The PDK used here is ASAP7 with modified .lib files: the timing, capacitance and power values were changed, while the .lef, .gds and wire RC files are unchanged. All results below are for the modified .lib, and differ from what the original PDK gives.

**config.mk**
```make
export PLATFORM = asap7
export DESIGN_NAME = mult_ctrl
export DESIGN_NICKNAME = d
export VERILOG_FILES = /design/src/rtl/mult_pkg.sv /design/src/rtl/mult_ctrl.sv
export SDC_FILE = /design/constraint.sdc
export NUM_CORES = 1
export LEC_CHECK = 0
export ABC_AREA = 0
export BUFFER_PORTS_ARGS = -buffer_cell BUFx3_ASAP7_75t_R
export CORE_MARGIN = 2
export CORE_UTILIZATION = 35
export CORNER = WC
export CTS_CLUSTER_DIAMETER = 30
export DETAILED_ROUTE_END_ITERATION = 7
export GPL_TIMING_DRIVEN = 0
export PLACE_DENSITY = 0.67
export SLEW_MARGIN = 20
export SYNTH_ARGS = -nofsm -noshare
export SYNTH_HDL_FRONTEND = slang
export SYNTH_SLANG_ARGS = --single-unit
export WC_NLDM_LIB_FILES = /design/modified/asap7sc7p5t_AO_RVT_SS_nldm_211120.lib /design/modified/asap7sc7p5t_INVBUF_RVT_SS_nldm_220122.lib /design/modified/asap7sc7p5t_OA_RVT_SS_nldm_211120.lib /design/modified/asap7sc7p5t_SIMPLE_RVT_SS_nldm_211120.lib /design/modified/asap7sc7p5t_SEQ_RVT_SS_nldm_220123.lib
```
**constraint.sdc**
```tcl
# times in ps, capacitances in fF
create_clock -name clk -period 390 [get_ports clk]
set_input_delay 39 -clock clk [delete_from_list [all_inputs] [get_ports clk]]
set_output_delay 39 -clock clk [all_outputs]
set_load 1 [all_outputs]
```
**src/rtl/mult_pkg.sv**
```systemverilog
// Shared types and constants for the shift-add multiplier sequencing controller.
package mult_pkg;

    localparam int MULT_WIDTH = 4;

    // Iteration counter width; never narrower than one bit.
    function automatic int cnt_width(input int w);
        return (w > 1) ? $clog2(w) : 1;
    endfunction

    localparam int CNT_W = cnt_width(MULT_WIDTH);

    typedef enum logic [2:0] {
        S_IDLE,
        S_LOAD,
        S_BIT,
        S_SHIFT,
        S_DONE
    } state_t;

endpackage

```
**src/rtl/mult_ctrl.sv**
```systemverilog
// Sequencer for the shift-add multiplier: latches operands, strobes LOAD/ADD/SHIFT
// for WIDTH iterations, then holds the product behind a valid/ready handshake.
//
// Output handshake: a product transfers on any rising edge where out_valid and
// out_ready are both high; out_valid and product stay stable until that edge.
module mult_ctrl
    import mult_pkg::*;
#(
    parameter int WIDTH = MULT_WIDTH
) (
    input  logic                 clk,
    input  logic                 reset,
    input  logic                 start,
    input  logic [WIDTH-1:0]     a,
    input  logic [WIDTH-1:0]     b,
    output logic                 busy,
    output logic [WIDTH-1:0]     mcand,
    output logic [WIDTH-1:0]     mplier,
    output logic                 load_n,
    output logic                 ADD,
    output logic                 SHIFT,
    input  logic                 reg_lsb,
    input  logic [2*WIDTH-1:0]   reg_prod,
    output logic [2*WIDTH-1:0]   product,
    output logic                 out_valid,
    input  logic                 out_ready
);

    localparam int CW = cnt_width(WIDTH);
    localparam logic [CW-1:0] LAST = CW'(WIDTH - 1);

    state_t               state_q, state_d;
    logic [CW-1:0]        cnt_q, cnt_d;
    logic [WIDTH-1:0]     mcand_q, mcand_d;
    logic [WIDTH-1:0]     mplier_q, mplier_d;
    logic [2*WIDTH-1:0]   product_q, product_d;
    logic                 valid_q, valid_d;

    always_ff @(posedge clk) begin
        if (reset) begin
            state_q   <= S_IDLE;
            cnt_q     <= '0;
            mcand_q   <= '0;
            mplier_q  <= '0;
            product_q <= '0;
            valid_q   <= 1'b0;
        end else begin
            state_q   <= state_d;
            cnt_q     <= cnt_d;
            mcand_q   <= mcand_d;
            mplier_q  <= mplier_d;
            product_q <= product_d;
            valid_q   <= valid_d;
        end
    end

    always_comb begin
        state_d   = state_q;
        cnt_d     = cnt_q;
        mcand_d   = mcand_q;
        mplier_d  = mplier_q;
        product_d = product_q;
        valid_d   = valid_q;
        case (state_q)
            S_IDLE: begin
                if (start) begin
                    mcand_d  = a;
                    mplier_d = b;
                    cnt_d    = '0;
                    state_d  = S_LOAD;
                end
            end
            S_LOAD:  state_d = S_BIT;
            S_BIT:   state_d = S_SHIFT;
            S_SHIFT: begin
                // The counter stops at the last iteration instead of wrapping.
                if (cnt_q == LAST) begin
                    state_d = S_DONE;
                end else begin
                    cnt_d   = cnt_q + CW'(1);
                    state_d = S_BIT;
                end
            end
            S_DONE: begin
                // First DONE cycle: the final shift has landed, so reg_prod is the result.
                if (!valid_q) begin
                    product_d = reg_prod;
                    valid_d   = 1'b1;
                end else if (out_ready) begin
                    valid_d = 1'b0;
                    state_d = S_IDLE;
                end
            end
            default: state_d = S_IDLE;
        endcase
    end

    assign busy      = (state_q != S_IDLE);
    assign load_n    = (state_q != S_LOAD);
    assign ADD       = (state_q == S_BIT) && reg_lsb;
    assign SHIFT     = (state_q == S_SHIFT);
    assign mcand     = mcand_q;
    assign mplier    = mplier_q;
    assign product   = product_q;
    assign out_valid = valid_q;

endmodule

```
**asap7_excerpts/config.mk**
```make
# Excerpt of asap7/config.mk
# A value set with ?= is a default, which the design's own settings replace.
export DONT_USE_CELLS          = *x1p*_ASAP7* *xp*_ASAP7*
export DONT_USE_CELLS          += SDF* ICG*
export IO_PLACER_H             ?= M4
export IO_PLACER_V             ?= M5
export PLACE_DENSITY ?= 0.60
export MIN_ROUTING_LAYER       ?= M2
export MIN_CLK_ROUTING_LAYER   ?= M4
export MAX_ROUTING_LAYER       ?= M7
```
**asap7_excerpts/tech.lef**
```lef
# Excerpt of asap7/lef/asap7_tech_1x_201209.lef
LAYER M1
  TYPE ROUTING ;
  DIRECTION VERTICAL ;
  PITCH 0.036 ;
  WIDTH 0.018 ;
END M1
LAYER M2
  TYPE ROUTING ;
  DIRECTION HORIZONTAL ;
  WIDTH 0.018 ;
  PITCH 0.045 0.036 ;
END M2
LAYER M3
  TYPE ROUTING ;
  DIRECTION VERTICAL ;
  PITCH 0.036 ;
  WIDTH 0.018 ;
END M3
LAYER M4
  TYPE ROUTING ;
  DIRECTION HORIZONTAL ;
  PITCH 0.048 ;
  WIDTH 0.024 ;
END M4
LAYER M5
  TYPE ROUTING ;
  DIRECTION VERTICAL ;
  PITCH 0.048 ;
  WIDTH 0.024 ;
END M5
LAYER M6
  TYPE ROUTING ;
  DIRECTION HORIZONTAL ;
  PITCH 0.064 ;
  WIDTH 0.032 ;
END M6
LAYER M7
  TYPE ROUTING ;
  DIRECTION VERTICAL ;
  PITCH 0.064 ;
  WIDTH 0.032 ;
  TYPE ROUTING ;
  DIRECTION VERTICAL ;
END M7
# Excerpt of asap7/lef/asap7sc7p5t_28_R_1x_220121a.lef
SITE asap7sc7p5t
  CLASS CORE ;
  SIZE 0.054 BY 0.270 ;
END asap7sc7p5t
```
**asap7_excerpts/setRC.tcl**
```tcl
# Excerpt of asap7/setRC.tcl
# Resistance in kohm and capacitance in fF, per um of wire. Final timing uses extracted values instead.
set_layer_rc -layer M2 -resistance 4.62311E-02 -capacitance 1.84542E-01
set_layer_rc -layer M3 -resistance 3.63251E-02 -capacitance 1.53955E-01
set_layer_rc -layer M4 -resistance 2.03083E-02 -capacitance 1.89434E-01
set_layer_rc -layer M5 -resistance 1.93005E-02 -capacitance 1.71593E-01
set_layer_rc -layer M6 -resistance 1.18619E-02 -capacitance 1.76146E-01
set_layer_rc -layer M7 -resistance 1.25311E-02 -capacitance 1.47030E-01
set_wire_rc -signal -resistance 3.23151E-02 -capacitance 1.73323E-01
set_wire_rc -clock -resistance 5.13971E-02 -capacitance 1.44549E-01
```
**asap7_excerpts/modified/cells.lib**
```liberty
/* modified .lib: these are not the original PDK's values */
/* An excerpt, not the whole library; the values are the modified ones that the flow read. Cells:
   for some kinds of gate, the type with the most total area after synthesis of run 1. It also
   covers part of the worst setup path after synthesis of run 1. Some of that path's arcs have their
   delay table, with only the index points near the path's slews and loads. Of an arc's conditions,
   only those that set its delay on the path are kept. Further tables are examples, with their first
   few index points only. Units and nominal conditions, the same in each file, are given once.
   Everything else is left out. */
/* /design/modified/asap7sc7p5t_AO_RVT_SS_nldm_211120.lib (modified) */
library (asap7sc7p5t_AO_RVT_SS_nldm_211120) {
  delay_model : table_lookup;
  capacitive_load_unit (1,ff);
  leakage_power_unit : "1pW";
  time_unit : "1ps";
  voltage_unit : "1V";
  input_threshold_pct_fall : 50;
  input_threshold_pct_rise : 50;
  nom_voltage : 0.63;
  output_threshold_pct_fall : 50;
  output_threshold_pct_rise : 50;
  slew_lower_threshold_pct_fall : 10;
  slew_lower_threshold_pct_rise : 10;
  slew_upper_threshold_pct_fall : 90;
  slew_upper_threshold_pct_rise : 90;
  lu_table_template (delay_template_7x7_x1) {
    variable_1 : input_net_transition;
    variable_2 : total_output_net_capacitance;
  }
  cell (AO32x1_ASAP7_75t_R) {
    area : 0.11664;
    pin (Y) {
      direction : output;
      function : "(A1 * A2 * A3) + (B1 * B2)";
      timing () {
        related_pin : "A3";
        timing_sense : positive_unate;
        timing_type : combinational;
        when : "(A1 * A2 * B1 * !B2)";
        cell_fall (delay_template_7x7_x1) {
          index_1 ("5, 10, 20, 40");
          index_2 ("0.72, 1.44, 2.88");
          values ( \
            "52.9477, 59.2625, 69.6108", \
            "54.6759, 60.9887, 71.3773", \
            "57.6907, 63.9875, 74.4391", \
            "63.6698, 69.974, 80.4083" \
          );
        }
      }
    }
    pin (A1) {
      direction : input;
      capacitance : 0.345564;
    }
    pin (A2) {
      direction : input;
      capacitance : 0.283312;
    }
    pin (A3) {
      direction : input;
      capacitance : 0.319054;
    }
    pin (B1) {
      direction : input;
      capacitance : 0.30739;
    }
    pin (B2) {
      direction : input;
      capacitance : 0.27609;
    }
  }
  cell (AOI211x1_ASAP7_75t_R) {
    area : 0.17496;
    leakage_power () {
      value : 1517.88;
    }
    pin (Y) {
      direction : output;
      function : "(!A1 * !B * !C) + (!A2 * !B * !C)";
    }
    pin (A1) {
      direction : input;
      capacitance : 0.562941;
    }
    pin (A2) {
      direction : input;
      capacitance : 0.623718;
    }
    pin (B) {
      direction : input;
      capacitance : 0.606886;
    }
    pin (C) {
      direction : input;
      capacitance : 0.669263;
    }
  }
  cell (AOI21x1_ASAP7_75t_R) {
    area : 0.11664;
    pin (Y) {
      direction : output;
      function : "(!A1 * !B) + (!A2 * !B)";
      timing () {
        related_pin : "B";
        timing_sense : negative_unate;
        timing_type : combinational;
        when : "(A1 * !A2)";
        cell_fall (delay_template_7x7_x1) {
          index_1 ("10, 20");
          index_2 ("0.36, 0.72");
          values ( \
            "11.1191, 12.8465", \
            "14.693, 16.9233" \
          );
        }
      }
    }
    pin (A1) {
      direction : input;
      capacitance : 0.761793;
    }
    pin (A2) {
      direction : input;
      capacitance : 0.65516;
    }
    pin (B) {
      direction : input;
      capacitance : 0.789099;
    }
  }
}
/* /design/modified/asap7sc7p5t_INVBUF_RVT_SS_nldm_220122.lib (modified) */
library (asap7sc7p5t_INVBUF_RVT_SS_nldm_211120) {
  lu_table_template (delay_template_7x7_x1) {
    variable_1 : input_net_transition;
    variable_2 : total_output_net_capacitance;
  }
  power_lut_template (power_template_7x7_x1) {
    variable_1 : input_transition_time;
    variable_2 : total_output_net_capacitance;
  }
  cell (BUFx12f_ASAP7_75t_R) {
    area : 0.26244;
    pin (Y) {
      direction : output;
      function : "A";
      timing () {
        related_pin : "A";
        timing_sense : positive_unate;
        timing_type : combinational;
        cell_rise (delay_template_7x7_x1) {
          index_1 ("10, 20, 40");
          index_2 ("5.76, 11.52, 23.04");
          values ( \
            "26.7005, 31.3087, 39.4244", \
            "30.9563, 35.5347, 43.6782", \
            "38.5515, 43.1722, 51.2645" \
          );
        }
      }
    }
    pin (A) {
      direction : input;
      capacitance : 1.61008;
    }
  }
  cell (BUFx2_ASAP7_75t_R) {
    area : 0.0729;
    leakage_power () {
      value : 1584.16;
    }
    pin (Y) {
      direction : output;
      function : "A";
    }
    pin (A) {
      direction : input;
      capacitance : 0.37481;
    }
  }
  cell (BUFx6f_ASAP7_75t_R) {
    area : 0.1458;
    pin (Y) {
      direction : output;
      function : "A";
      timing () {
        related_pin : "A";
        timing_sense : positive_unate;
        timing_type : combinational;
        cell_rise (delay_template_7x7_x1) {
          index_1 ("20, 40");
          index_2 ("2.88, 5.76");
          values ( \
            "30.5257, 34.9204", \
            "38.2348, 42.6016" \
          );
        }
        cell_fall (delay_template_7x7_x1) {
          index_1 ("20, 40, 80");
          index_2 ("2.88, 5.76, 11.52");
          values ( \
            "33.7056, 37.6652, 44.2706", \
            "41.7559, 45.7426, 52.3133", \
            "53.6102, 57.8966, 64.8594" \
          );
        }
      }
    }
    pin (A) {
      direction : input;
      capacitance : 0.828238;
    }
  }
  cell (INVx1_ASAP7_75t_R) {
    area : 0.04374;
    leakage_power () {
      value : 671.8;
    }
    pin (Y) {
      direction : output;
      function : "!A";
      timing () {
        related_pin : "A";
        timing_sense : negative_unate;
        timing_type : combinational;
        cell_rise (delay_template_7x7_x1) {
          index_1 ("5, 10, 20");
          index_2 ("0.72, 1.44");
          values ( \
            "12.3207, 18.1329", \
            "14.5148, 20.3671", \
            "18.8604, 24.8357" \
          );
        }
      }
      internal_power () {
        related_pin : "A";
        rise_power (power_template_7x7_x1) {
          index_1 ("5, 10");
          index_2 ("0.72, 1.44, 2.88");
          values ( \
            "0.0901257, 0.091517, 0.0925061", \
            "0.0875493, 0.0895325, 0.0906983" \
          );
        }
      }
    }
    pin (A) {
      direction : input;
      capacitance : 0.538252;
    }
  }
}
/* /design/modified/asap7sc7p5t_OA_RVT_SS_nldm_211120.lib (modified) */
library (asap7sc7p5t_OA_RVT_SS_nldm_211120) {
  lu_table_template (delay_template_7x7_x1) {
    variable_1 : input_net_transition;
    variable_2 : total_output_net_capacitance;
  }
  power_lut_template (power_template_7x7_x1) {
    variable_1 : input_transition_time;
    variable_2 : total_output_net_capacitance;
  }
  cell (OA211x2_ASAP7_75t_R) {
    area : 0.11664;
    leakage_power () {
      value : 1391.73;
    }
    pin (Y) {
      direction : output;
      function : "(A1 * B * C) + (A2 * B * C)";
      timing () {
        related_pin : "A1";
        timing_sense : positive_unate;
        timing_type : combinational;
        cell_rise (delay_template_7x7_x1) {
          index_1 ("5, 10, 20");
          index_2 ("1.44, 2.88");
          values ( \
            "40.1039, 47.0199", \
            "41.5747, 48.4737", \
            "44.7137, 51.6328" \
          );
        }
      }
      internal_power () {
        related_pin : "C";
        when : "(!A1 * A2 * B)";
        rise_power (power_template_7x7_x1) {
          index_1 ("5, 10");
          index_2 ("1.44, 2.88, 5.76");
          values ( \
            "0.177371, 0.182019, 0.188628", \
            "0.176537, 0.181199, 0.187869" \
          );
        }
      }
    }
    pin (A1) {
      direction : input;
      capacitance : 0.402741;
    }
    pin (A2) {
      direction : input;
      capacitance : 0.428449;
    }
    pin (B) {
      direction : input;
      capacitance : 0.324798;
    }
    pin (C) {
      direction : input;
      capacitance : 0.333889;
    }
  }
}
/* /design/modified/asap7sc7p5t_SIMPLE_RVT_SS_nldm_211120.lib (modified) */
library (asap7sc7p5t_SIMPLE_RVT_SS_nldm_211120) {
  lu_table_template (delay_template_7x7_x1) {
    variable_1 : input_net_transition;
    variable_2 : total_output_net_capacitance;
  }
  cell (AND3x1_ASAP7_75t_R) {
    area : 0.08748;
    leakage_power () {
      value : 1432.41;
    }
    pin (Y) {
      direction : output;
      function : "(A * B * C)";
    }
    pin (A) {
      direction : input;
      capacitance : 0.570615;
    }
    pin (B) {
      direction : input;
      capacitance : 0.531578;
    }
    pin (C) {
      direction : input;
      capacitance : 0.530757;
    }
  }
  cell (AND4x2_ASAP7_75t_R) {
    area : 0.11664;
    pin (Y) {
      direction : output;
      function : "(A * B * C * D)";
      timing () {
        related_pin : "C";
        timing_sense : positive_unate;
        timing_type : combinational;
        cell_rise (delay_template_7x7_x1) {
          index_1 ("10, 20, 40");
          index_2 ("1.44, 2.88, 5.76");
          values ( \
            "44.2992, 50.5239, 60.6642", \
            "46.0821, 52.2889, 62.4379", \
            "49.3952, 55.6107, 65.699" \
          );
        }
      }
    }
    pin (A) {
      direction : input;
      capacitance : 0.573995;
    }
    pin (B) {
      direction : input;
      capacitance : 0.530551;
    }
    pin (C) {
      direction : input;
      capacitance : 0.526777;
    }
    pin (D) {
      direction : input;
      capacitance : 0.545157;
    }
  }
  cell (NAND2x1_ASAP7_75t_R) {
    area : 0.08748;
    leakage_power () {
      value : 673.134;
    }
    pin (Y) {
      direction : output;
      function : "(!A) + (!B)";
      timing () {
        related_pin : "A";
        timing_sense : negative_unate;
        timing_type : combinational;
        cell_rise (delay_template_7x7_x1) {
          index_1 ("5, 10, 20");
          index_2 ("0.72, 1.44, 2.88");
          values ( \
            "22.6443, 29.8245, 43.8824", \
            "25.1316, 32.3734, 46.4896", \
            "30.4833, 37.6812, 51.7978" \
          );
        }
      }
    }
    pin (A) {
      direction : input;
      capacitance : 0.684425;
    }
    pin (B) {
      direction : input;
      capacitance : 0.684089;
    }
  }
  cell (NOR2x1_ASAP7_75t_R) {
    area : 0.08748;
    leakage_power () {
      value : 689.79;
    }
    pin (Y) {
      direction : output;
      function : "(!A * !B)";
      timing () {
        related_pin : "A";
        timing_sense : negative_unate;
        timing_type : combinational;
        cell_rise (delay_template_7x7_x1) {
          index_1 ("5, 10");
          index_2 ("0.72, 1.44");
          values ( \
            "18.5465, 24.7311", \
            "20.7171, 26.9477" \
          );
        }
      }
    }
    pin (A) {
      direction : input;
      capacitance : 0.902597;
    }
    pin (B) {
      direction : input;
      capacitance : 0.917428;
    }
  }
  cell (OR4x1_ASAP7_75t_R) {
    area : 0.10206;
    leakage_power () {
      value : 908.996;
    }
    pin (Y) {
      direction : output;
      function : "(A) + (B) + (C) + (D)";
      timing () {
        related_pin : "A";
        timing_sense : positive_unate;
        timing_type : combinational;
        cell_rise (delay_template_7x7_x1) {
          index_1 ("5, 10, 20");
          index_2 ("0.72, 1.44");
          values ( \
            "16.4332, 20.5931", \
            "18.0307, 22.1914", \
            "21.0448, 25.2141" \
          );
        }
      }
    }
    pin (A) {
      direction : input;
      capacitance : 0.393331;
    }
    pin (B) {
      direction : input;
      capacitance : 0.362015;
    }
    pin (C) {
      direction : input;
      capacitance : 0.359156;
    }
    pin (D) {
      direction : input;
      capacitance : 0.372712;
    }
  }
}
/* /design/modified/asap7sc7p5t_SEQ_RVT_SS_nldm_220123.lib (modified) */
library (asap7sc7p5t_SEQ_RVT_SS_nldm_220123) {
  lu_table_template (delay_template_7x7) {
    variable_1 : input_net_transition;
    variable_2 : total_output_net_capacitance;
  }
  power_lut_template (passive_power_template_7x1) {
    variable_1 : input_transition_time;
  }
  cell (DFFHQNx1_ASAP7_75t_R) {
    area : 0.2916;
    leakage_power () {
      value : 2550.07;
    }
    pin (QN) {
      direction : output;
      function : "IQN";
      timing () {
        related_pin : "CLK";
        timing_sense : non_unate;
        timing_type : rising_edge;
        cell_rise (delay_template_7x7) {
          index_1 ("5, 10");
          index_2 ("0.72, 1.44, 2.88");
          values ( \
            "64.7599, 71.9426, 83.704", \
            "66.4585, 73.6363, 85.4032" \
          );
        }
      }
    }
    pin (CLK) {
      direction : input;
      capacitance : 0.433239;
      internal_power () {
        when : "(!D * !QN)";
        fall_power (passive_power_template_7x1) {
          index_1 ("5, 10, 20");
          values ( \
            "0.487406, 0.485135, 0.48071" \
          );
        }
      }
    }
    pin (D) {
      direction : input;
      capacitance : 0.508984;
    }
    ff (IQN,IQNN) {
      clocked_on : "CLK";
      next_state : "!D";
    }
  }
}
```
The following results are with the modified .lib, not the original.
Yosys cells after proc, flatten, opt, wreduce, memory -nomap -nowiden
Cells that the tools add are included.
{"block": "totals", "register_bits": 22, "wordCells": 36, "output_inout_bits": 21}
{"block": "classes", "n_eq_ne": 10, "bitwise_logic": 1, "n_reduce_logical": 8, "n_mux": 10, "addsub": 1}
{"cell": "one-hot mux 3 bit (5 select lines)", "n": 1}
{"cell": "two-way mux 3 bit", "n": 4}
{"cell": "inequality test 2 bit (second input constant)", "n": 4}
{"cell": "equality test 3 x 2 -> 1 bit (second input constant)", "n": 2}
{"cell": "AND reduction 3 bit", "n": 2}
{"cell": "two-way mux 2 bit", "n": 2}
{"cell": "one-hot mux 2 bit (2 select lines)", "n": 1}
{"cell": "AND reduction 2 bit", "n": 2}
{"cell": "equality test 3 x 1 -> 1 bit (second input constant)", "n": 1}
{"cell": "equality test 3 bit (second input constant)", "n": 1}
{"cell": "zero test 3 bit", "n": 1}
{"cell": "inequality test 3 x 1 -> 1 bit (second input constant)", "n": 1}
{"cell": "nonzero test 3 bit", "n": 1}
{"cell": "adder 2 x 1 -> 2 bit (second input constant)", "n": 1}
{"cell": "equality test 2 bit (second input constant)", "n": 1}
{"cell": "two-way mux 1 bit", "n": 2}
{"cell": "nonzero test 2 bit", "n": 1}
{"cell": "logical AND 1 bit", "n": 1}
{"cell": "inverter 1 bit", "n": 1}

Logic depth before layout (Yosys ltp)
Gate-level depths: netlist of run 1.
{"block": "depth", "depth_word": 3, "ltp_mapped": 7, "depth_no_buf": 3}

Worst setup path after synthesis of run 1
OpenSTA, ideal clock, no wires.
{"block": "synth_path", "path_kind": "reg2reg", "from": "register state_q[0]", "to": "register cnt_q[0]", "slack_ps": 67.2, "path_buffers": 4, "stages_incl_launch_ff": 8, "period_less_slack_ps": 322.8, "required_ps": 382.2, "arrival_ps": 314.9, "setup_time_ps": 7.8, "cell_sequence": "DFFHQNx1 > BUFx6f > AND4x2 > BUFx12f > BUFx12f > AOI21x1 > AO32x1 > BUFx6f"}
{"block": "synth_between", "elab_chain_cells": 3, "elab_cells_between_ends": 7, "cone_classes": "eq/ne (3); mux (1); reduce/logical (3)"}
{"item": "start: declaration", "line": "mult_ctrl.sv:32", "source": "state_t state_q, state_d;"}
{"item": "start signal: assignment", "line": "mult_ctrl.sv:48", "source": "state_q <= state_d;"}
{"item": "equality test 3 x 2 -> 1 bit or zero test 3 bit (tied branches)", "line": "mult_ctrl.sv:64", "source": "case (state_q)"}
{"item": "inequality test 2 bit (no line) or nonzero test 2 bit (tied branches)"}
{"item": "AND reduction 3 bit (no line)"}
{"item": "end signal: assignment", "line": "mult_ctrl.sv:49", "source": "cnt_q <= cnt_d;"}
{"item": "end: declaration", "line": "mult_ctrl.sv:33", "source": "logic [CW-1:0] cnt_q, cnt_d;"}
Parallel ways exist; a longest one is shown, timed or not.
A chain may end at the register's enable or synchronous reset.

Final worst setup path of run 1
{"block": "layout_path", "from": "register state_q[2]", "to": "output port load_n"}
{"block": "layout_between", "elab_chain_cells": 1}
{"item": "inequality test 3 x 1 -> 1 bit", "line": "mult_ctrl.sv:99", "source": "assign load_n = (state_q != S_LOAD);"}
{"item": "end: declaration", "line": "mult_ctrl.sv:19", "source": "output logic load_n,"}
Every way passes these cells.

The excerpt's cells in the synthesized netlist of run 1
{"cell": "DFFHQNx1", "n": 22, "total_area_um2": 6.415}
{"cell": "OA211x2", "n": 17, "total_area_um2": 1.983}
{"cell": "INVx1", "n": 32, "total_area_um2": 1.400}
{"cell": "BUFx2", "n": 14, "total_area_um2": 1.021}
{"cell": "OR4x1", "n": 9, "total_area_um2": 0.919}
{"cell": "NAND2x1", "n": 8, "total_area_um2": 0.700}
{"cell": "BUFx12f", "n": 2, "total_area_um2": 0.525}
{"cell": "BUFx6f", "n": 3, "total_area_um2": 0.437}
{"cell": "AOI211x1", "n": 2, "total_area_um2": 0.350}
{"cell": "AND3x1", "n": 3, "total_area_um2": 0.262}
{"cell": "AND4x2", "n": 2, "total_area_um2": 0.233}
{"cell": "AO32x1", "n": 1, "total_area_um2": 0.117}
{"cell": "AOI21x1", "n": 1, "total_area_um2": 0.117}
{"cell": "NOR2x1", "n": 1, "total_area_um2": 0.087}
{"cell": "other types (9)", "n": 20, "total_area_um2": 2.012}
{"cell": "all cells", "n": 137, "total_area_um2": 16.577}

Slew, load and delay along the worst setup path after synthesis of run 1
OpenSTA, ideal clock, no wires.
{"block": "synth_path_start", "path_kind": "reg2reg", "launch_clk_at_ps": 0.0}
{"cell": "DFFHQNx1", "arc": "CLK -> QN", "edges": "rise -> rise", "in_slew_ps": 0.0, "load_cap_fF": 0.83, "arc_delay_ps": 64.1}
{"cell": "BUFx6f", "arc": "A -> Y", "edges": "rise -> rise", "in_slew_ps": 27.9, "load_cap_fF": 5.53, "arc_delay_ps": 37.6}
{"cell": "AND4x2", "arc": "C -> Y", "edges": "rise -> rise", "in_slew_ps": 23.0, "load_cap_fF": 1.61, "arc_delay_ps": 47.3}
{"cell": "BUFx12f", "arc": "A -> Y", "edges": "rise -> rise", "in_slew_ps": 23.2, "load_cap_fF": 7.08, "arc_delay_ps": 33.2}
{"cell": "BUFx12f", "arc": "A -> Y", "edges": "rise -> rise", "in_slew_ps": 18.5, "load_cap_fF": 4.82, "arc_delay_ps": 29.6}
{"cell": "AOI21x1", "arc": "B -> Y", "edges": "rise -> fall", "in_slew_ps": 15.1, "load_cap_fF": 0.32, "arc_delay_ps": 12.7}
{"cell": "AO32x1", "arc": "A3 -> Y", "edges": "fall -> fall", "in_slew_ps": 19.9, "load_cap_fF": 0.83, "arc_delay_ps": 58.6}
{"cell": "BUFx6f", "arc": "A -> Y", "edges": "fall -> fall", "in_slew_ps": 23.4, "load_cap_fF": 0.50, "arc_delay_ps": 31.8}
{"block": "synth_capture", "arrival_ps": 314.9, "required_ps": 382.2, "slack_ps": 67.2}

The following results are with the modified .lib, not the original.
==> run metrics, run 1 <==
FILL cells roughly 250; slowest stage delay, CP around 83 ps; fraction of layout cells with a size suffix above 1 around 55%; All-Layer GR Usage 3.73%; Clock Skew roughly 7.7 ps; crit path to load_n; I/O Buffers 41; relative slew slack between 60 and 70%; DIE WIDTH 10.9 um; setup_tns 0 ps; Die H ~11 um; Max-cap violations 0; clock sink count 22; Power Internal between 0.00008 and 0.00009 W; WL per Instance between 1.5 and 2 um; DRC viols 0; sequential fraction of the synthesis area around two fifths; Sw Pwr between 0.00002 and 0.000025 W; cells along the critical path BUFx4f -> INVx1 -> OR3x1 -> BUFx2 -> BUFx3; reg2reg setup slack 45 ps; worst slew pin tran roughly 110 ps; hold depth 3; CTS root buffer BUFx2; Crit Path Class reg -> out; Crit. Startpoint state_q[2]; CP max stage cell DFFHQNx1; io pins 42; synthesized flop and latch total 22; r2r endpoint cnt_q[0]; Lkg Pwr about 270 nW; fmax between 2000 and 3000 MHz; unrepaired setup endpoints after global routing no; design area approximately 22 um^2; Bufs and invs on worst path 4; Critical Path Stages 5; syn nets approximately 160; final worst path period need approximately 370 ps; Starting Density 37.6%; DP HPWL 297 um; Gate power share 20.4%; most common cell after layout, fill and taps aside BUFx3; Post-Syn Area approximately 17 um^2; YS warnings 1; Sw Share between 20% and 30%; routed vias roughly 1,200; Syn Area/Cell between 0.1 and 0.15 um^2; Clock Path Buffers 2; sequential power share 55.8%; Core Area roughly 44 um^2; ant diodes 0; dpl cells approximately 230; CTS tree built; clock share of power about a quarter; min-delay worst type in -> reg; Power Dens Cells 4890 nW/um^2; endpoints failing hold 0; Die ar. between 100 and 150 um^2; Via-to-Cell Ratio approximately 5.3; Final WS setup roughly 15 ps; cell count after synthesis approximately 140; total CTS buffers 3; hold slack final roughly 9 ps; first-pass GRT wire length around 580 um; FF-to-FF Start state_q[2]; Setup Slack @ Placement roughly 54 ps; outcome finished clean; Setup-failing EPs final 0; Post-Layout Cell Count 232; Max VDD drop around 1.1 mV; CP max FO 10; Post-DRT Antenna Nets 0; CP required 351 ps; crit path DAT roughly 340 ps; Clock transition at path regs 68 ps; CTS H-tree depth 1; RePlAce Congestion 0.545; Row Count 24; drt initial violations 48; leading cell types in the layout, fill and taps excluded 48 x BUFx3, 32 x INVx1, 22 x DFFHQNx1; Final Cycle Share 96.0%; Final Max Tran Viols 0; CP endpoint kind output port; Area after DPL 21.6 um^2; DRT Wirelength about 360 um; Reg2Reg Depth 7; largest net degree at the start of global routing 13; Nets around 200; Synth-to-Final Area Change 33.7%; Clock Latency Late Sink about 81 ps; total grt overflow 0; vias in the first global route around 1,300; Detailed Routing Iterations Pass 1 3; delay-heaviest family, CP buffers and inverters; startpoint types register; Cell variety after synth 23
worst reg2reg max path, stage delays in order, from the launching register on:
cell and delay (ps):
DFFHQNx1 83, BUFx4f 42, AND4x2 48, BUFx12f 34
BUFx12f 34, AOI21x1 14, AO32x1 61, BUFx6f 33
timing repair:
item	CTS	global route
setup buffers	0	0
hold buffers	2	0
setup endpoints to repair	0	1
endpoints found under the hold margin	1	0
resized for setup	0	1
sequential cells by signal, summed over array words and instances, names as in the netlist:
register	cells
cnt_q	2
mcand	4
mplier	4
out_valid	1
product	8
state_q	3
power by group through the flow:
stage / logic [W] / clock network [W] / registers (W)
after floorplan: 0.0000150 / 0 / 0.0000628
after global placement: 0.0000219 / 0 / 0.0000628
after detailed placement: 0.0000222 / 0 / 0.0000629
after CTS: 0.0000226 / 0.0000262 / 0.0000605
after global routing: 0.0000235 / 0.0000275 / 0.0000606
final: 0.0000221 / 0.0000259 / 0.0000605
layout make-up:
cell class / instances / area (um^2) / share of cell area, %
plain buffers: 28 / 2.86 / 12.9
inverters: 32 / 1.40 / 6.32
repair buffers: 43 / 3.73 / 16.8
flip-flops and latches: 22 / 6.42 / 28.9
well taps: 48 / 1.40 / 6.32
clock buffers: 4 / 0.423 / 1.91
multi-input cells: 55 / 5.93 / 26.8
layer usage:
metal / vias up / track usage [%] / wire length (um)
M1: 523 / - / -
M2: 622 / 7.50 / 146
M3: 73 / 6.67 / 146
M4: 20 / 2.86 / 51
M5: 0 / 1.33 / 15
M6: 0 / 0 / 0
M7: - / 0 / 0
stage by stage:
stage	util, %	total power, W
6_report	50.3	0.000108
3_5_place_dp	48.9	0.0000851
2_1_floorplan	-	0.0000778
5_1_grt	50.3	0.000112
4_1_cts	50.2	0.000109
3_3_place_gp	48.9	0.0000847
kinds of logic after synthesis:
family	count (synthesis)	share of synthesized area, %
flip-flops	22	38.7
buffers and inverters	60	25.5
AO/OA/AOI/OAI	24	17.4
AND/OR/NAND/NOR	31	18.4
how the worst min path moves through the flow:
stage            endpoint  startpoint
6_report       state_q[2]   out_ready
5_1_grt        state_q[2]   out_ready
4_1_cts        state_q[2]   out_ready
3_5_place_dp     cnt_q[1]       reset
3_3_place_gp     cnt_q[1]       reset
2_1_floorplan    cnt_q[1]       reset
cell usage after synthesis (all sizes together):
cell type / instances / share of area, %
AOI211: 2 / 2.1
OR3: 1 / 0.53
OA21: 2 / 1.2
DFFHQN: 22 / 39
AND4: 4 / 2.6
AOI21: 1 / 0.70
INV: 32 / 8.4
AO32: 1 / 0.70
OAI21: 1 / 0.70
OA211: 17 / 12
BUF: 28 / 17
NOR2: 1 / 0.53
AND3: 3 / 1.6
AND2: 2 / 1.1
OR4: 11 / 6.9
NAND2: 9 / 5.1
Note: power is estimated with default switching activity, not from simulation.
==> run 2: changes to the inputs <==
--- a/config.mk
+++ b/config.mk
@@ -7,14 +7,16 @@
 export LEC_CHECK = 0
 export ABC_AREA = 0
 export BUFFER_PORTS_ARGS = -buffer_cell BUFx3_ASAP7_75t_R
+export CAP_MARGIN = 20
 export CORE_MARGIN = 2
 export CORE_UTILIZATION = 35
 export CORNER = WC
 export CTS_CLUSTER_DIAMETER = 30
 export DETAILED_ROUTE_END_ITERATION = 7
 export GPL_TIMING_DRIVEN = 0
+export MAX_ROUTING_LAYER = M5
 export PLACE_DENSITY = 0.67
-export SLEW_MARGIN = 20
+export SLEW_MARGIN = 10
 export SYNTH_ARGS = -nofsm -noshare
 export SYNTH_HDL_FRONTEND = slang
 export SYNTH_SLANG_ARGS = --single-unit
The following results are with the modified .lib, not the original.
==> run metrics, run 2 (synthesis gave the netlist of run 1 again) <==
outcome finished clean; Final Max Tran Viols 0 (unchanged); Setup-failing EPs final 0 (unchanged); final core area utilization 50.3% (unchanged); RePlAce Congestion 0.616 (+13%); CP endpoint kind output port; fmax 2670 MHz (+0.13%); most common cell after layout, fill and taps aside BUFx3; Lkg Pwr 271 nW (unchanged); Detailed Routing Iterations Pass 1 2 (-1); Max VDD drop 1.10 mV (about the same); WL per Instance 1.55 um (+0.28%); Clock transition at path regs 68 ps (about the same); worst slew pin tran 104 ps (-3.30 ps); Sw Share 22.9% (-0.042 points); Max-cap violations 0 (unchanged); Sw Pwr 0.0000249 W (-0.24%); leading cell types in the layout, fill and taps excluded 48 x BUFx3, 32 x INVx1, 22 x DFFHQNx1; ant diodes 0 (unchanged); CP required 351 ps (about the same); clock sink count 22 (unchanged); first-pass GRT wire length 577 um (-0.69%); total grt overflow 0 (unchanged); io pins 42 (unchanged); Setup Slack @ Placement 53.9 ps (-0.0627 ps); Clock Latency Late Sink 81 ps (about the same); CTS tree built; fraction of layout cells with a size suffix above 1 54.9% (unchanged); Gate power share 20.4% (about the same); endpoints failing hold 0 (unchanged); total CTS buffers 3 (unchanged); CTS root buffer BUFx2; Core Area 44.1 um^2 (unchanged); unrepaired setup endpoints after global routing no; Post-DRT Antenna Nets 0 (unchanged); Via-to-Cell Ratio 5.30 (-0.73%); FILL cells 248 (unchanged); Crit Path Class reg -> out; vias in the first global route 1,266 (+1.2%); CTS H-tree depth 1 (unchanged); DIE WIDTH 10.9 um (unchanged); Synth-to-Final Area Change 33.7% (unchanged); DRC viols 0 (unchanged); setup_tns 0 ps (unchanged); Die ar. 118 um^2 (unchanged); max reg flops 8 (unchanged); largest net degree at the start of global routing 13 (unchanged); Starting Density 37.6% (unchanged); Nets 206 (unchanged); Power Internal 0.0000832 W (about the same); Final Cycle Share 95.9% (-0.13 points); min-delay worst type in -> reg; crit path DAT 335 ps (about the same); CP max FO 10 (unchanged); Clock Path Buffers 2 (unchanged); Final WS setup 15.9 ps (+0.494 ps); Power Dens Cells 4890 nW/um^2 (about the same); relative slew slack 67.5% (+1.0 points); Die H 10.9 um (unchanged); clock share of power 23.8% (about the same); final worst path period need 374 ps (-0.494 ps); DP HPWL 297 um (unchanged); Row Count 24 (unchanged); postcts setup bufs 0 (unchanged); routed vias 1,229 (-0.73%); Clock Skew 8.05 ps (+0.362 ps); All-Layer GR Usage 4.85% (+1.1 points); DRT Wirelength 360 um (+0.28%); sequential power share 55.8% (about the same); startpoint types register; I/O Buffers 41 (unchanged); drt initial violations 34 (-29%)
run 2: layer usage:
layer  GRT usage, %  routed length [um]
M2             7.16                 143
M3             6.67                 144
M4             3.25                  57
M5             1.33                  15
M6                -                   0
M7                -                   0
run 2: critical path, cell delays in order, from the launching register on:
cell and delay (ps):
DFFHQNx1 83, BUFx4f 42, BUFx6f 40, AND2x2 28
AND3x1 30, BUFx3 30
run 2: stage by stage:
stage / cell area, um^2 / power (W) / instances / hold slack [ps]
after floorplan: 16.6 / 0.0000778 / 137 / 34.4
after global placement: 21.6 / 0.0000847 / 226 / 62.5
after detailed placement: 21.6 / 0.0000851 / 226 / 64.3
after CTS: 22.1 / 0.000109 / 232 / 9.43
after global routing: 22.2 / 0.000112 / 232 / 5.60
final: 22.2 / 0.000108 / 232 / 8.68
run 2: cell type report:
class / instances / area, um^2 / share of cell area [%]
buffer: 28 / 2.86 / 12.9
multi-input combinational: 55 / 5.93 / 26.8
inverter: 32 / 1.40 / 6.32
clock buffer: 4 / 0.423 / 1.91
sequential: 22 / 6.42 / 28.9
timing repair buffer: 43 / 3.73 / 16.8
tap: 48 / 1.40 / 6.32
run 2: path summary, 6_finish.rpt:
check / endpoint / start / depth (start not counted) / slack, ps
setup / recovery: ADD / state_q[2] / 5 / 16
setup reg to reg: cnt_q[0] / state_q[2] / 7 / 44
hold reg to reg: cnt_q[1] / cnt_q[1] / 1 / 90
hold / removal: state_q[2] / out_ready / 3 / 9
run 2: power by group through the flow:
stage               logic [W]  clock network (W)  registers, W
finish              0.0000221          0.0000258     0.0000605
global placement    0.0000219                  0     0.0000628
floorplan           0.0000150                  0     0.0000628
global route        0.0000236          0.0000275     0.0000606
detailed placement  0.0000222                  0     0.0000629
CTS                 0.0000226          0.0000262     0.0000605
run 2: timing repair:
| action | in CTS | in global routing |
|---|---|---|
| setup endpoints to repair | 0 | 1 |
| endpoints found under the hold margin | 1 | 0 |
| resized for setup | 0 | 1 |
| hold buffers | 2 | 0 |
==> run 3: changes to the inputs <==
--- a/config.mk
+++ b/config.mk
@@ -16,7 +16,6 @@
 export GPL_TIMING_DRIVEN = 0
 export MAX_ROUTING_LAYER = M5
 export PLACE_DENSITY = 0.67
-export SLEW_MARGIN = 10
 export SYNTH_ARGS = -nofsm -noshare
 export SYNTH_HDL_FRONTEND = slang
 export SYNTH_SLANG_ARGS = --single-unit
==> constraint.sdc (replaced) <==
# times in ps, capacitances in fF
create_clock -name clk -period 390 [get_ports clk]
set_input_delay 58.5 -clock clk [delete_from_list [all_inputs] [get_ports clk]]
set_output_delay 58.5 -clock clk [all_outputs]
set_load 1 [all_outputs]
The following results are with the modified .lib, not the original.
==> run metrics, run 3 (synthesis gave the netlist of run 1 again) <==
GRT M2 Usage 7.24% (+0.087 points); leading cell types in the layout, fill and taps excluded 47 x BUFx3, 30 x INVx1, 22 x DFFHQNx1; DIE WIDTH 10.9 um (unchanged); DP HPWL 297 um (unchanged); Clock Path Buffers 2 (unchanged); clock share of power 23.8% (about the same); All-Layer GR Usage 4.89% (+0.045 points); M3 usage 6.67% (unchanged); sequential power share 55.2% (-0.6 points); total grt overflow 0 (unchanged); I/O Buffers 41 (unchanged); Row Count 24 (unchanged); Post-DRT Antenna Nets 0 (unchanged); CP max stage cell DFFHQNx1; Synth-to-Final Area Change 37.8%; Clock Latency Late Sink 82 ps (about the same); slowest stage delay, CP 85 ps (+2 ps); hold depth 3 (unchanged); CP required 332 ps (-19 ps); hold slack final 11.2 ps (+2.56 ps); clock sink count 22 (unchanged); Post-Layout Cell Count 234 (+0.86%); Setup-failing EPs final 0 (unchanged); design area 22.8 um^2 (+3.1%); cells along the critical path BUFx6f -> INVx4 -> OR3x1 -> BUFx2 -> BUFx6f; Lkg Pwr 292 nW (+7.6%); CTS H-tree depth 1 (unchanged); Sw Share 23.2% (+0.21 points); Starting Density 37.6% (unchanged); Final Max Tran Viols 0 (unchanged); setup_tns 0 ps (unchanged); WL per Instance 1.56 um (+0.80%); CP max FO 8 (-2); largest net degree at the start of global routing 13 (unchanged); CTS tree built; crit path DAT 321 ps (-14 ps); CTS root buffer BUFx2; relative slew slack 67.4% (-0.089 points); Power Internal 0.0000838 W (+0.72%); min-delay worst type in -> reg; startpoint types register; Bufs and invs on worst path 4 (+1); Power Dens Cells 4790 nW/um^2 (-2.0%); Detailed Routing Iterations Pass 1 2 (unchanged); Setup Slack @ Placement 53.9 ps (unchanged); r2r endpoint product[5]; vias in the first global route 1,266 (unchanged); fraction of layout cells with a size suffix above 1 56.5% (+1.6 points); Clock transition at path regs 69 ps (about the same); FILL cells 240 (-3.2%); reg2reg setup slack 30 ps (-14 ps); io pins 42 (unchanged); dpl cells 226 (unchanged); outcome finished clean; delay-heaviest family, CP buffers and inverters; worst min-delay path startpoint reset; endpoints failing hold 0 (unchanged); Final WS setup 10.5 ps (-5.39 ps); Most Frequent Cell on Critical Path BUFx6f; total CTS buffers 3 (unchanged); grt peak-use layer M2; GRT M4 Usage 3.35% (+0.10 points); DRT Wirelength 366 um (+1.7%); CP endpoint kind output port; Sw Pwr 0.0000254 W (+1.9%); Max VDD drop 1.10 mV (+0.48%); most common cell after layout, fill and taps aside BUFx3; Hold Crit Endpoint cnt_q[1]; routed vias 1,251 (+1.8%); drt initial violations 36 (+5.9%); worst slew pin tran 104 ps (+0.286 ps); Area after DPL 21.6 um^2 (unchanged); first-pass GRT wire length 581 um (+0.69%); fmax 2640 MHz (-1.4%); final worst path period need 379 ps (+5.39 ps); DRC viols 0 (unchanged); RePlAce Congestion 0.616 (unchanged); ant diodes 0 (unchanged); max reg flops 8 (unchanged); Final Cycle Share 97.3% (+1.4 points); Nets 208 (+0.97%); Die H 10.9 um (unchanged); Core Area 44.1 um^2 (unchanged); FF-to-FF Start state_q[1]; Max-cap violations 0 (unchanged); Die ar. 118 um^2 (unchanged); Gate power share 21.0% (+0.6 points); Via-to-Cell Ratio 5.35 (+0.92%); Clock Skew 8.68 ps (+0.625 ps); Crit Path Class reg -> out; Reg2Reg Depth 7 (unchanged)
-- run 3: layout make-up --
cell class | count | area (um^2) | area share [%]
repair buffers | 45 | 4.16 | 18.2
flip-flops and latches | 22 | 6.42 | 28.1
clock buffers | 4 | 0.423 | 1.85
inverters | 32 | 1.46 | 6.38
multi-input cells | 55 | 5.99 | 26.2
well taps | 48 | 1.40 | 6.13
plain buffers | 28 | 3.00 | 13.1
-- run 3: worst max-delay path by stage --
stage,startpoint,to,slack (ps),cells past startpoint
floorplan,state_q[0],cnt_q[0],67,7
global placement,state_q[2],cnt_q[0],56,7
detailed placement,state_q[2],cnt_q[0],54,7
CTS,state_q[1],load_n,0.08,5
global route,state_q[2],ADD,-0.2,5
finish,state_q[1],load_n,11,5
-- run 3: power by group through the flow --
stage	registers (W)	logic, W	clock network (W)
floorplan	0.0000628	0.0000150	0
global placement	0.0000628	0.0000219	0
finish	0.0000605	0.0000230	0.0000260
detailed placement	0.0000629	0.0000222	0
global route	0.0000606	0.0000244	0.0000276
CTS	0.0000605	0.0000225	0.0000262
-- run 3: tightest hold or removal path, cell delays in order --
cell	delay, ps
BUFx2	22
BUFx3	27
AOI211x1	16
-- run 3: timing repair --
| item | in CTS | in global routing |
|---|---|---|
| setup endpoints to repair | 3 | 2 |
| hold buffers | 1 | 0 |
| resized for setup | 4 | 5 |
| setup buffers | 0 | 3 |
| hold endpoints to repair | 1 | 0 |
| gates cloned | 0 | 0 |
-- run 3: stage by stage --
step / utilization [%] / power [W]
finish: 51.8 / 0.000109
global route: 51.8 / 0.000113
CTS: 50.5 / 0.000109
detailed placement: 48.9 / 0.0000851
global placement: 48.9 / 0.0000847
floorplan: - / 0.0000778
-- run 3: routing by layer --
metal	wire length [um]	vias up	share of wire, %
M2	143	633	39
M6	0	0	0
M4	56	20	15
M3	150	71	41
M7	0	-	0
M5	15	0	4.1
M1	-	527	-
